===== src/rtl/piso_serializer.sv =====
// piso_serializer: parallel-in, serial-out transmitter for the single-wire link.
// Accepts one WIDTH-bit word per valid/ready handshake and shifts it out
// MSB-first, one bit per clock, with frame_start / frame_last markers.
//
// Handshake: a word is taken on any rising edge where din_valid and din_ready
// are both 1. din_ready is high in IDLE and during the frame_last cycle (so
// frames can run gapless), and low otherwise and whenever rstn is low.
//
// Build option: define PISO_PARITY_EN to append one even-parity bit (XOR of
// the accepted word) after the LSB; frame_last then marks the parity bit.
module piso_serializer #(
    parameter int WIDTH = 8
) (
    input  logic             clk,
    input  logic             rstn,
    input  logic [WIDTH-1:0] din,
    input  logic             din_valid,
    output logic             din_ready,
    output logic             sout,
    output logic             sout_valid,
    output logic             frame_start,
    output logic             frame_last
);

    localparam int CW = (WIDTH > 1) ? $clog2(WIDTH) : 1;

`ifdef PISO_PARITY_EN
    typedef enum logic [1:0] {
        ST_IDLE   = 2'd0,
        ST_SHIFT  = 2'd1,
        ST_PARITY = 2'd2
    } state_t;
    // The LSB is not the final bit: the parity bit follows it.
    localparam bit LAST_ON_LSB = 1'b0;
`else
    typedef enum logic [1:0] {
        ST_IDLE  = 2'd0,
        ST_SHIFT = 2'd1
    } state_t;
    localparam bit LAST_ON_LSB = 1'b1;
`endif

    state_t           state_q;
    logic [WIDTH-1:0] shreg_q;
    logic [WIDTH-1:0] shreg_d;
    logic [CW-1:0]    cnt_q;
    logic [CW-1:0]    cnt_d;
    logic             sout_q;
    logic             sout_valid_q;
    logic             frame_start_q;
    logic             frame_last_q;
`ifdef PISO_PARITY_EN
    logic             parity_q;
`endif
    logic             accept;

    // Ready when idle, or while the final bit of the current frame is on the line.
    assign din_ready = rstn && ((state_q == ST_IDLE) || frame_last_q);
    assign accept    = din_valid && din_ready;

    // shreg_q holds the bits still to be sent, next one at the MSB.
    assign shreg_d = shreg_q << 1;
    assign cnt_d   = cnt_q - CW'(1);

    assign sout        = sout_q;
    assign sout_valid  = sout_valid_q;
    assign frame_start = frame_start_q;
    assign frame_last  = frame_last_q;

    // Frame FSM with registered line outputs; reset wins over everything,
    // and an accept restarts the frame from the new word.
    always_ff @(posedge clk) begin
        if (!rstn) begin
            state_q       <= ST_IDLE;
            shreg_q       <= '0;
            cnt_q         <= '0;
            sout_q        <= 1'b0;
            sout_valid_q  <= 1'b0;
            frame_start_q <= 1'b0;
            frame_last_q  <= 1'b0;
`ifdef PISO_PARITY_EN
            parity_q      <= 1'b0;
`endif
        end else if (accept) begin
            // MSB goes straight to the output register; the rest waits in shreg_q.
            state_q       <= ST_SHIFT;
            shreg_q       <= din << 1;
            cnt_q         <= CW'(WIDTH - 1);
            sout_q        <= din[WIDTH-1];
            sout_valid_q  <= 1'b1;
            frame_start_q <= 1'b1;
            frame_last_q  <= LAST_ON_LSB && (WIDTH == 1);
`ifdef PISO_PARITY_EN
            parity_q      <= ^din;
`endif
        end else begin
            case (state_q)
                ST_SHIFT: begin
                    if (cnt_q != '0) begin
                        state_q       <= ST_SHIFT;
                        shreg_q       <= shreg_d;
                        cnt_q         <= cnt_d;
                        sout_q        <= shreg_q[WIDTH-1];
                        sout_valid_q  <= 1'b1;
                        frame_start_q <= 1'b0;
                        // cnt_q==1 means the bit being loaded now is the LSB.
                        frame_last_q  <= LAST_ON_LSB && (cnt_q == CW'(1));
                    end else begin
`ifdef PISO_PARITY_EN
                        state_q       <= ST_PARITY;
                        shreg_q       <= '0;
                        cnt_q         <= '0;
                        sout_q        <= parity_q;
                        sout_valid_q  <= 1'b1;
                        frame_start_q <= 1'b0;
                        frame_last_q  <= 1'b1;
`else
                        state_q       <= ST_IDLE;
                        shreg_q       <= '0;
                        cnt_q         <= '0;
                        sout_q        <= 1'b0;
                        sout_valid_q  <= 1'b0;
                        frame_start_q <= 1'b0;
                        frame_last_q  <= 1'b0;
`endif
                    end
                end
                default: begin
                    // IDLE, or the parity cycle ending without a new word.
                    state_q       <= ST_IDLE;
                    shreg_q       <= '0;
                    cnt_q         <= '0;
                    sout_q        <= 1'b0;
                    sout_valid_q  <= 1'b0;
                    frame_start_q <= 1'b0;
                    frame_last_q  <= 1'b0;
                end
            endcase
        end
    end

endmodule


===== config.mk =====
export PLATFORM = ihp-sg13g2
export DESIGN_NAME = piso_serializer
export DESIGN_NICKNAME = d
export VERILOG_FILES = /design/src/rtl/piso_serializer.sv
export SDC_FILE = /design/constraint.sdc
export NUM_CORES = 1
export LEC_CHECK = 0
export BUFFER_PORTS_ARGS = -buffer_cell sg13g2_buf_2
export CORE_AREA = 20 20 83 86
export DETAILED_ROUTE_END_ITERATION = 8
export DIE_AREA = 0 0 103 106
export PLACE_DENSITY = 0.6
export SETUP_SLACK_MARGIN = 0.4
export SLEW_MARGIN = 30
export SYNTH_ARGS = -nofsm -noshare
export SYNTH_HDL_FRONTEND = slang
export SYNTH_SLANG_ARGS = --single-unit

===== constraint.sdc =====
create_clock -name clk -period 1.26 [get_ports clk]
set_clock_uncertainty 0.05 [all_clocks]
set_input_delay 0.126 -clock clk [delete_from_list [all_inputs] [get_ports clk]]
set_output_delay 0.126 -clock clk [all_outputs]
set_load 0.01 [all_outputs]

Yosys cells after proc, flatten, opt, wreduce, memory -nomap -nowiden --
Cells that the tools add are included. W data, S select, Z words.
Word-level totals: bits in registers 17, input port bits 11, output and inout bits 5
Operators by class: reduce and logical (&&, ||, !) cells 7, mux-type cells 16, bitwise logic cells 3, add/subtract/negate cells 1, equality and inequality tests 2
Operators with widths (number):
- $mux W8 | 3
- $mux W1 | 10
- $mux W3 | 3
- $reduce_or A4 Y1 | 1
- $eq A3 B1 Y1 const B | 1
- $not A1 Y1 | 3
- $reduce_bool A3 Y1 | 1
- $reduce_or A3 Y1 | 1
- $sub A3 B1 Y3 const B | 1
- $eq A2 B1 Y1 const B | 1
- $logic_and A1 B1 Y1 | 2
- $logic_not A2 Y1 | 1
- $logic_or A1 B1 Y1 | 1

Depth between registers and ports, before layout --
Gate-level depths: netlist of the first run.
word-level depth 5, mapped depth 4, gate-level depth less buffers 4

Worst setup path before layout of the first run --
OpenSTA, ideal clock, no wires.
path type register -> register, from register sout_valid (netlist name), to register shreg_q[2], data arrival time 0.579 ns, setup slack 0.503 ns, buffers on the path 0, setup time 0.128 ns, stages on the path, launching flop included 4, required time 1.082 ns, path through dfrbpq_1 > nor2b_2 > o21ai_1 > o21ai_1
RTL lines:
- end signal, assigned | RTL line 87 | shreg_q <= din << 1;
- end signal, assigned | RTL line 101 | shreg_q <= shreg_d;
- end, declared | RTL line 44 | logic [WIDTH-1:0] shreg_q;

Final worst setup path of the first run --
from register frame_last_q (netlist: frame_last), to output port din_ready
Between the ends: longest elaborated chain between the ends 2
RTL lines:
- start, declared | RTL line 51 | logic frame_last_q;
- start signal, assigned | RTL line 92 | frame_last_q <= LAST_ON_LSB && (WIDTH == 1);
- start signal, assigned | RTL line 107 | frame_last_q <= LAST_ON_LSB && (cnt_q == CW'(1));
- $logic_or A1 B1 Y1 | RTL line 58 | assign din_ready = rstn && ((state_q == ST_IDLE) || frame_last_q);
- $logic_and A1 B1 Y1 | RTL line 58
- end, declared | RTL line 18 | output logic din_ready,
No other way between the ends.

==> results.md, run 1 <==
- Post-DR wirelength/cell: 20.8 um
- N_taps: 0
- Most instantiated library cell after synthesis: o21ai_1
- Synth area leaders: dfrbpq_1 (59%), o21ai_1 (13%), and2_1 (4.7%), nand3_1 (3.9%), nand4_1 (3.7%)
- GRT overflow: 0
- Area of the die: 0.0109 mm^2
- Die H: 106 um
- Fin Setup TNS: 0 ns
- Routability cong.: around 0.5
- Hold path cells: 2
- R2R Path Start: cnt_q[0]
- Effective utilization at floorplan: approximately 31%
- Distinct cell type count after synthesis: 17
- Drt first pass iters: 4
- R2r endpoint: shreg_q[6]
- Reg2Reg Setup Slack: 0.45 ns
- Worst r2r path cells: 4
- Hold WC Path Type: in -> reg
- Num Clock Sinks: 14
- Fmax: between 1 and 1.5 GHz
- Overall global routing resource usage: 2.77%
- CTS Buf Count: 3
- Iteration-0 DRC Markers: 37
- Post-synth top area share: approximately 59%
- Clk buf depth: 2
- Crit-path max cell delay: about 0.21 ns
- First-pass GRT wire length: 3.23 mm
- Post-DP HPWL: between 1.5 and 2 mm
- Syn Std Cell Area: about 0.0012 mm^2
- CP Data Required Time: roughly 1.1 ns
- Max-fanout violation count: 0
- CP bufs+invs: 1
- Area of the core: 0.00377 mm^2
- ANT cells: 0
- Ports: 16
- Top post-synthesis cells by count: o21ai_1 (17), dfrbpq_1 (14), and2_1 (6), nand3_1 (5), nand4_1 (4)
- Critical path capture point type: output port
- Worst-path clk slew: approximately 0.07 ns
- Crit Path Max Fanout: 3
- Kind of critical path: reg -> out
- #FFs+latches synth: 14
- # port buffers: 15
- Lkg Pwr: between 100 and 150 nW
- Dominant synthesized flop cell: dfrbpq_1
- Largest area contributor in the netlist: dfrbpq_1
- Via density: around 5.2
- Worst-Margin Slew: 0.151 ns
- CTS tree: done
- H-Tree Level Count: 1
- # placed instances: 90
- Worst VDD drop: 2.93 mV
- Slew HR: a little over nine tenths
- CP Launch Type: register
- Fin cells: about 100
- Clk Tree Root Cell: buf_2
- Hold Vio Cnt, Final: 0
- Vias: between 500 and 600
- Initial antenna violation count: 0
- Register area share after synthesis: about three fifths
- Critical Path AT: 0.65 ns
- Hold EP: shreg_q[1]
- Hold_sp: din[0]
- Clk Latency, worst-skew pair: between 0.15 and 0.2 ns
- Avg Inst Size Synth: roughly 19 um^2
- Syn Inst Count: 62
- Status: complete, no violations
- Final wirelength: about 2.1 mm
- Hold buffers post-CTS: 0
- Width of the chip: 103 um
- Maximum number of pins on one net before global-route repair: 8
- Final Util: approximately two fifths
- Vias in the first global route: between 500 and 600
- PD cells: 581 mW/mm^2
- Period minus WS final: roughly 0.83 ns
- Crit-path slowest cell: dfrbpq_2
- Max cap viols: 0
- Pins over their slew limit: 0
- Final #Nets: 116
- Proportion of layout cells with a drive suffix above 1: a little under a third
- Period utilisation layout: 65.8%
- # DRC: 0
- RSZ-0062 raised after global routing: yes
- Row count: 16
- Crit path cell chain: nand2b_2 > and2_1 > buf_2
- Worst path top cell family by delay: flip-flops
- Syn. warnings: 1
- Area growth syn-to-layout: 28.0%
- Antenna Nets Post-Route: 0
- Setup Viol. Count Final: 0
## placed cells by master, fill, tap and decap left out
master,n
buf_2,20
o21ai_1,17
tiehi,14
dfrbpq_1,9
buf_1,9
and2_1,6
nand3_1,5
dfrbpq_2,5
nand4_1,4
nand2_1,3
nand2_2,2
nor2_1,2
nand2b_2,1
or3_1,1
xor2_1,1
nor2b_2,1
inv_4,1
nor3_2,1
buf_4,1
## sequential cells by signal, indices dropped and copies added, names as in the netlist
signal / cells
sout_valid: 1
cnt_q: 3
frame_last: 1
shreg_q: 7
sout: 1
frame_start: 1
## worst register-to-register path, stage by stage, from the launching register on
cell	delay [ns]
dfrbpq_2	0.22
or3_1	0.10
nand3_1	0.10
buf_4	0.12
o21ai_1	0.09
## layer usage
metal	global-route usage (%)	routed length, um
Metal5	0	0
Metal4	0	19
Metal3	4.97	1040
Metal2	6.30	1080
## cells by family (layout without fill, tap and decap cells)
kind of cell | Yosys count | in the layout | share of synthesized area, %
AND/OR/NAND/NOR | 26 | 26 | 22.0
AO/OA/AOI/OAI | 17 | 17 | 13.2
flip-flops | 14 | 14 | 58.7
buffers and inverters | 3 | 31 | 4.19
other | 1 | 14 | 0.621
XOR/XNOR | 1 | 1 | 1.24
## worst max-delay path by stage
stage | startpoint | to | slack [ns] | cells past startpoint
CTS | cnt_q[0] | shreg_q[6] | 0.40 | 4
global placement | cnt_q[0] | shreg_q[6] | 0.28 | 3
finish | frame_last | din_ready | 0.43 | 3
detailed placement | cnt_q[0] | shreg_q[6] | 0.25 | 3
global route | frame_last | din_ready | 0.38 | 3
floorplan | sout_valid | shreg_q[2] | 0.50 | 3
## per-stage QoR
stage | setup WS (ns) | cell area (um^2) | hold slack (ns) | total power, mW
2_1_floorplan | 0.503 | 1260 | 0.163 | 0.701
3_3_place_gp | 0.284 | 1380 | 0.227 | 0.729
3_5_place_dp | 0.253 | 1380 | 0.230 | 0.731
4_1_cts | 0.398 | 1430 | 0.0391 | 0.861
5_1_grt | 0.384 | 1500 | 0.0365 | 0.896
6_report | 0.430 | 1500 | 0.0469 | 0.869
## final cells by class
cell class	count	area, um^2
clock buffers	3	27.2
flip-flops and latches	14	695
fillers	256	2280
inverters	1	10.9
multi-input cells	44	426
tie cells	14	102
repair buffers	27	234
## what timing repair did
action	CTS	global route
pin swaps	0	4
gates cloned	0	0
setup buffers	2	8
gates resized for setup	3	4
setup endpoints to repair	9	9
## report_power, final
| group | internal (mW) | total (mW) | switching (mW) |
|---|---|---|---|
| combinational | 0.0431 | 0.0969 | 0.0538 |
| clock | 0.0480 | 0.132 | 0.0838 |
| sequential | 0.630 | 0.640 | 0.0102 |
No activity file was read; power rests on OpenSTA's default activity.
==> inputs of run 2 (changes only) <==
Clock period 1.26 ns to 0.8 ns, I/O delays scaled along.
==> run 2 against run 1 <==
Net effect: the run now ends with setup timing unresolved; power increased by 62%; critical path type unchanged; sequential share of layout area down 3.3 points; core utilization grew 3.0 points; largest power group unchanged.
==> results.md, run 2 (synthesized netlist as in run 1, its figures left out) <==
- Period utilisation layout: 101%
- Worst-Margin Slew: about 0.15 ns
- Post-DP HPWL: 1.65 mm
- Row count: 16
- Hold buffers post-CTS: 0
- Top Registers: shreg_q x7, cnt_q x3
- Iteration-0 DRC Markers: 18
- CTS Buf Count: 3
- Die H: between 100 and 150 um
- # placed instances: 94
- Status: finished with violations
- CP Launch Type: register
- CP Data Required Time: ~0.67 ns
- Most common cell after layout, fill and taps aside: buf_2
- Vias: about 550
- Clk buf depth: 2
- Worst-path clk slew: 0.07 ns
- Overall global routing resource usage: roughly 2.9%
- Crit Path Max Fanout: 4
- Failing checks: setup timing
- Final wirelength: 2.22 mm
- Final #Nets: ~120
- ANT cells: 0
- Critical Path AT: roughly 0.68 ns
- Setup Viol. Count Final: 2
- Largest register FFs: 7
- First-pass GRT wire length: around 3.3 mm
- H-Tree Level Count: 1
- Routability cong.: between 0.5 and 0.6
- Vias in the first global route: slightly below 600
- Num Clock Sinks: 14
- Period minus WS final: around 0.81 ns
- Maximum number of pins on one net before global-route repair: 9
- Register with the most flip-flops: shreg_q
- Hold WC Path Type: in -> reg
- Critical path capture point type: output port
- CTS tree: done
- Proportion of layout cells with a drive suffix above 1: between 30% and 40%
- Initial antenna violation count: 0
- Worst r2r path cells: 4
- Kind of critical path: reg -> out
- Pins over their slew limit: 0
- Max-fanout violation count: 0
- Antenna Nets Post-Route: 0
- Lkg Pwr: between 100 and 150 nW
- Cell area after layout: around 0.0016 mm^2
- Via density: 4.93
- Fmax: around 1.2 GHz
- Area post-placement: 0.00141 mm^2
- Post-DR wirelength/cell: approximately 20 um
- Area of the die: 0.0109 mm^2
- N_taps: 0
- Effective utilization at floorplan: 31.0%
- Area growth syn-to-layout: 37.7%
- RSZ-0062 raised after global routing: yes
- Area of the core: ~0.0038 mm^2
- Fin worst setup slack: -0.00905 ns
- # port buffers: 15
- PD cells: a little under 900 mW/mm^2
- Worst VDD drop: 4.65 mV
- # DRC: 0
- GRT overflow: 0
- Clk Tree Root Cell: buf_2
- Max cap viols: 0
- Clk Latency, worst-skew pair: between 0.15 and 0.2 ns
- Total Power: 1.41 mW
- Most frequent cells in the layout: buf_2 (22), o21ai_1 (17), buf_1 (14), tiehi (14), dfrbpq_1 (9)
- Fin Setup TNS: -0.00944 ns
- Fin cells: ~110
- # fillers: 245
- Hold path cells: 2
- Hold Vio Cnt, Final: 0
- Slew HR: 94.0%
- Ports: 16
- Drt first pass iters: 3
- Width of the chip: 103 um
-- run 2: changes by cell type in the layout (fill, tap and decap cells not counted), sizes merged --
cell  delta
buf      +9
-- run 2: routing by layer --
layer | up-vias | wire [um] | global-route usage, %
Metal1 | 315 | - | -
Metal2 | 235 | 1120 | 6.02
Metal3 | 2 | 1100 | 5.43
Metal4 | 0 | 1 | 0
Metal5 | - | 0 | 0
-- run 2: path summary, 6_finish.rpt --
check,start,endpoint,slack (ns)
hold / removal,din[0],shreg_q[1],0.008
setup / recovery,frame_last,din_ready,-0.009
hold reg to reg,shreg_q[4],shreg_q[5],0.26
setup reg to reg,frame_last,sout,0
-- run 2: layout make-up --
type	count	area (um^2)	area share [%]
clock buffer	4	34.5	2.14
inverter	1	10.9	0.676
multi-input combinational	44	430	26.7
sequential	14	695	43.2
tie	14	102	6.31
timing repair buffer	35	337	21.0
-- run 2: what timing repair did --
action                                  in CTS  in global routing
endpoints found under the setup margin      19                 19
setup buffers                               12                  2
endpoints found under the hold margin        0                  1
resized for setup                            4                  7
pin swaps                                    1                 12
cloned                                       0                  0
-- run 2: through the flow --
stage / worst slack (ns) / util, % / hold WS (ns)
2_1_floorplan: 0.0980 / - / 0.121
3_3_place_gp: 0.0236 / 37.5 / 0.187
3_5_place_dp: 0.0154 / 37.5 / 0.195
4_1_cts: 0.000172 / 41.2 / 0.00271
5_1_grt: -0.0614 / 42.6 / -0.00618
6_report: -0.00905 / 42.6 / 0.00811
-- run 2: power breakdown --
group / total, mW / internal, mW / switching, mW
combinational: 0.182 / 0.0866 / 0.0958
sequential: 1.00 / 0.991 / 0.00988
clock: 0.227 / 0.0894 / 0.138
total: 1.41 / 1.17 / 0.244
-- run 2: critical path, stage by stage (launching register included) --
cell and delay [ns]:
dfrbpq_2 0.21, nand2b_2 0.13, and2_1 0.09, buf_2 0.08
==> inputs of run 3 (changes only) <==
Settings changed: ABC_AREA set to 1, PLACE_DENSITY 0.6 to 0.59.
==> run 3 against run 2 <==
Net effect: the run ends with hold timing, setup timing unresolved; global-route usage decreased by 0.20 points; critical endpoint is now shreg_q[6]; first-iteration DRC count decreased by 5.6%; non-clock buffer count decreased by 2; sequential share of layout area increased by 1.3 points; critical path type is now reg -> reg; wire length decreased by 18%; sequential power about the same.
==> results.md, run 3 <==
- ANT cells: 0
- Crit-path slowest cell: dfrbpq_2
- Crit-path most repeated cell: nand2_1
- N_taps: 0
- Max cap viols: 0
- Antenna Nets Post-Route: 0
- Width of the chip: between 100 and 150 um
- # DRC: 0
- Clk network pwr share: around 16%
- RSZ-0062 raised after global routing: yes
- Syn Inst Count: between 60 and 70
- Clk buf depth: 2
- Final Util: between 40% and 50%
- Hold Vio Cnt, Final: 1
- Largest area contributor in the netlist: dfrbpq_1
- Via density: between 4 and 5
- Critical Path AT: 0.85 ns
- Period minus WS final: 0.838 ns
- Final wirelength: ~1.8 mm
- Failing checks: hold timing, setup timing
- Top post-synthesis cells by count: dfrbpq_1 (14), nand2_1 (14), nor2b_1 (10), nand3_1 (9), o21ai_1 (3)
- Post-DP HPWL: roughly 1.5 mm
- Metal4 wire length: about 17 um
- Fmax: approximately 1.2 GHz
- Initial antenna violation count: 0
- CP Launch Type: register
- Cell area after layout: between 0.0015 and 0.002 mm^2
- Largest register FFs: 7
- CTS Buf Count: 3
- Max-fanout violation count: 0
- Status: finished with violations
- Clk Latency, worst-skew pair: 0.17 ns
- Area of the core: approximately 0.0038 mm^2
- Fin Setup TNS: -0.174 ns
- PD cells: around 880 mW/mm^2
- CTS tree: done
- Post-DR wirelength/cell: about 16 um
- Drt first pass iters: 2
- CP startpoint: sout_valid
- Crit path cell chain: nand2_2 > nand3_1 > buf_4 > inv_8 > nor2_2 > nand2_1 > nand2_1
- Ports: 16
- Area of the die: 0.0109 mm^2
- Critical path capture point type: register
- #FFs+latches synth: 14
- Iteration-0 DRC Markers: 17
- Worst-Margin Slew: 0.115 ns
- Fin cells: 112
- Sw power: approximately 0.22 mW
- Worst hold slack: -0.00178 ns
- Pins over their slew limit: 0
- Setup Viol. Count Final: 9
- Area post-placement: roughly 0.0015 mm^2
- Distinct cell type count after synthesis: 16
- # port buffers: 15
- Vias in the first global route: 551
- Proportion of layout cells with a drive suffix above 1: between 30% and 40%
- Worst-path clk slew: 0.07 ns
- Kind of critical path: reg -> reg
- Total Power: roughly 1.4 mW
- Register with the most flip-flops: shreg_q
- Comb power frac: between 10 and 15%
- Post-synth top area share: around 61%
- Fin worst setup slack: -0.0383 ns
- Vias: about 500
- Hold_sp: din[0]
- Worst path top cell family by delay: simple AND/OR/NAND/NOR gates
- Num Clock Sinks: 14
- Effective utilization at floorplan: between 30% and 40%
- Hold WC Path Type: in -> reg
- R2R Path Start: sout_valid
- Routability cong.: roughly 0.55
- Internal power: about 1.2 mW
- Clk Tree Root Cell: buf_2
- H-Tree Level Count: 1
- # placed instances: just over 100
- Period utilisation layout: 105%
- Metal2 WL: 896 um
- CP Data Required Time: 0.81 ns
- Avg Inst Size Synth: about 18 um^2
- Worst slack at placement: -0.0274 ns
- Most frequent cells in the layout: buf_2 (20), buf_1 (15), tiehi (14)
- Reg2Reg Setup Slack: -0.04 ns
- CP bufs+invs: 2
- Synth area leaders: dfrbpq_1 (61%), nand2_1 (9.0%), nor2b_1 (8.0%), nand3_1 (7.2%), o21ai_1 (2.4%)
- Row count: 16
- Crit Path Max Fanout: 6
- Lkg Pwr: about 140 nW
- Slew HR: 95.4%
- Worst VDD drop: around 11 mV
- Overall global routing resource usage: 2.65%
- Final #Nets: around 120
- Flop pwr share: between 70% and 80%
- Crit-path max cell delay: ~0.24 ns
- GRT overflow: 0
- Most common cell after layout, fill and taps aside: buf_2
- First-pass GRT wire length: 3.09 mm
- Maximum number of pins on one net before global-route repair: 9
- Dominant synthesized flop cell: dfrbpq_1
- Metal3 Wirelength: 899 um
- Syn. warnings: 1
- Top Registers: shreg_q x7, cnt_q x3
- Switching Fraction: ~16%
- Syn Std Cell Area: roughly 0.0011 mm^2
- Register area share after synthesis: around 61%
- Area growth syn-to-layout: 38.1%
- Die H: 106 um
-- run 3: changes by cell type after synthesis, moves of 2 or more --
cell and change:
nor2_1 -2, nand4_1 -4, o21ai_1 -14, and2_1 -6, nor2_2 +2, nand2_1 +11
inv_1 +2, nand3_1 +4, nor2b_1 +10
-- run 3: cell families (layout without fill, tap and decap cells) --
group,count (synthesis),count (layout),synth area share [%]
XOR/XNOR,1,1,1.28
buffers and inverters,5,41,5.29
other,1,14,0.641
AO/OA/AOI/OAI,4,4,3.21
flip-flops,14,14,60.6
AND/OR/NAND/NOR,38,38,29.0
-- run 3: power by group through the flow --
| stage | combinational [mW] | clock (mW) | sequential [mW] |
|---|---|---|---|
| final | 0.155 | 0.220 | 1.00 |
| after detailed placement | 0.142 | 0 | 1.02 |
| after CTS | 0.151 | 0.237 | 1.00 |
| after floorplan | 0.0753 | 0 | 1.03 |
| after global routing | 0.174 | 0.257 | 1.00 |
| after global placement | 0.141 | 0 | 1.02 |
-- run 3: worst paths after layout --
kind,depth (start not counted),endpoint
worst max-delay path,7,shreg_q[6]
worst min-delay path,2,shreg_q[1]
worst max register to register,7,shreg_q[6]
worst min register to register,2,sout
-- run 3: layout make-up --
cell class	instances	area (um^2)
tie cells	14	102
repair buffers	33	285
clock buffers	4	34.5
multi-input cells	43	396
flip-flops and latches	14	695
inverters	4	52.6
fillers	247	2210
-- run 3: repair_timing --
item	CTS	global route
setup endpoints to repair	19	19
pin swaps	1	0
setup buffers	4	2
hold endpoints to repair	1	1
gates resized for setup	2	3
-- run 3: worst register-to-register path: stages, from the launching register on --
cell	delay (ns)
dfrbpq_2	0.24
nand2_2	0.06
nand3_1	0.04
buf_4	0.11
inv_8	0.03
nor2_2	0.09
nand2_1	0.07
nand2_1	0.04
-- run 3: metal layers --
layer / share of wire, % / vias up / global-route usage [%]
Metal5: 0 / - / 0
Metal4: 0.94 / 0 / 0
Metal3: 50 / 2 / 4.61
Metal2: 49 / 200 / 6.21
Metal1: - / 295 / -
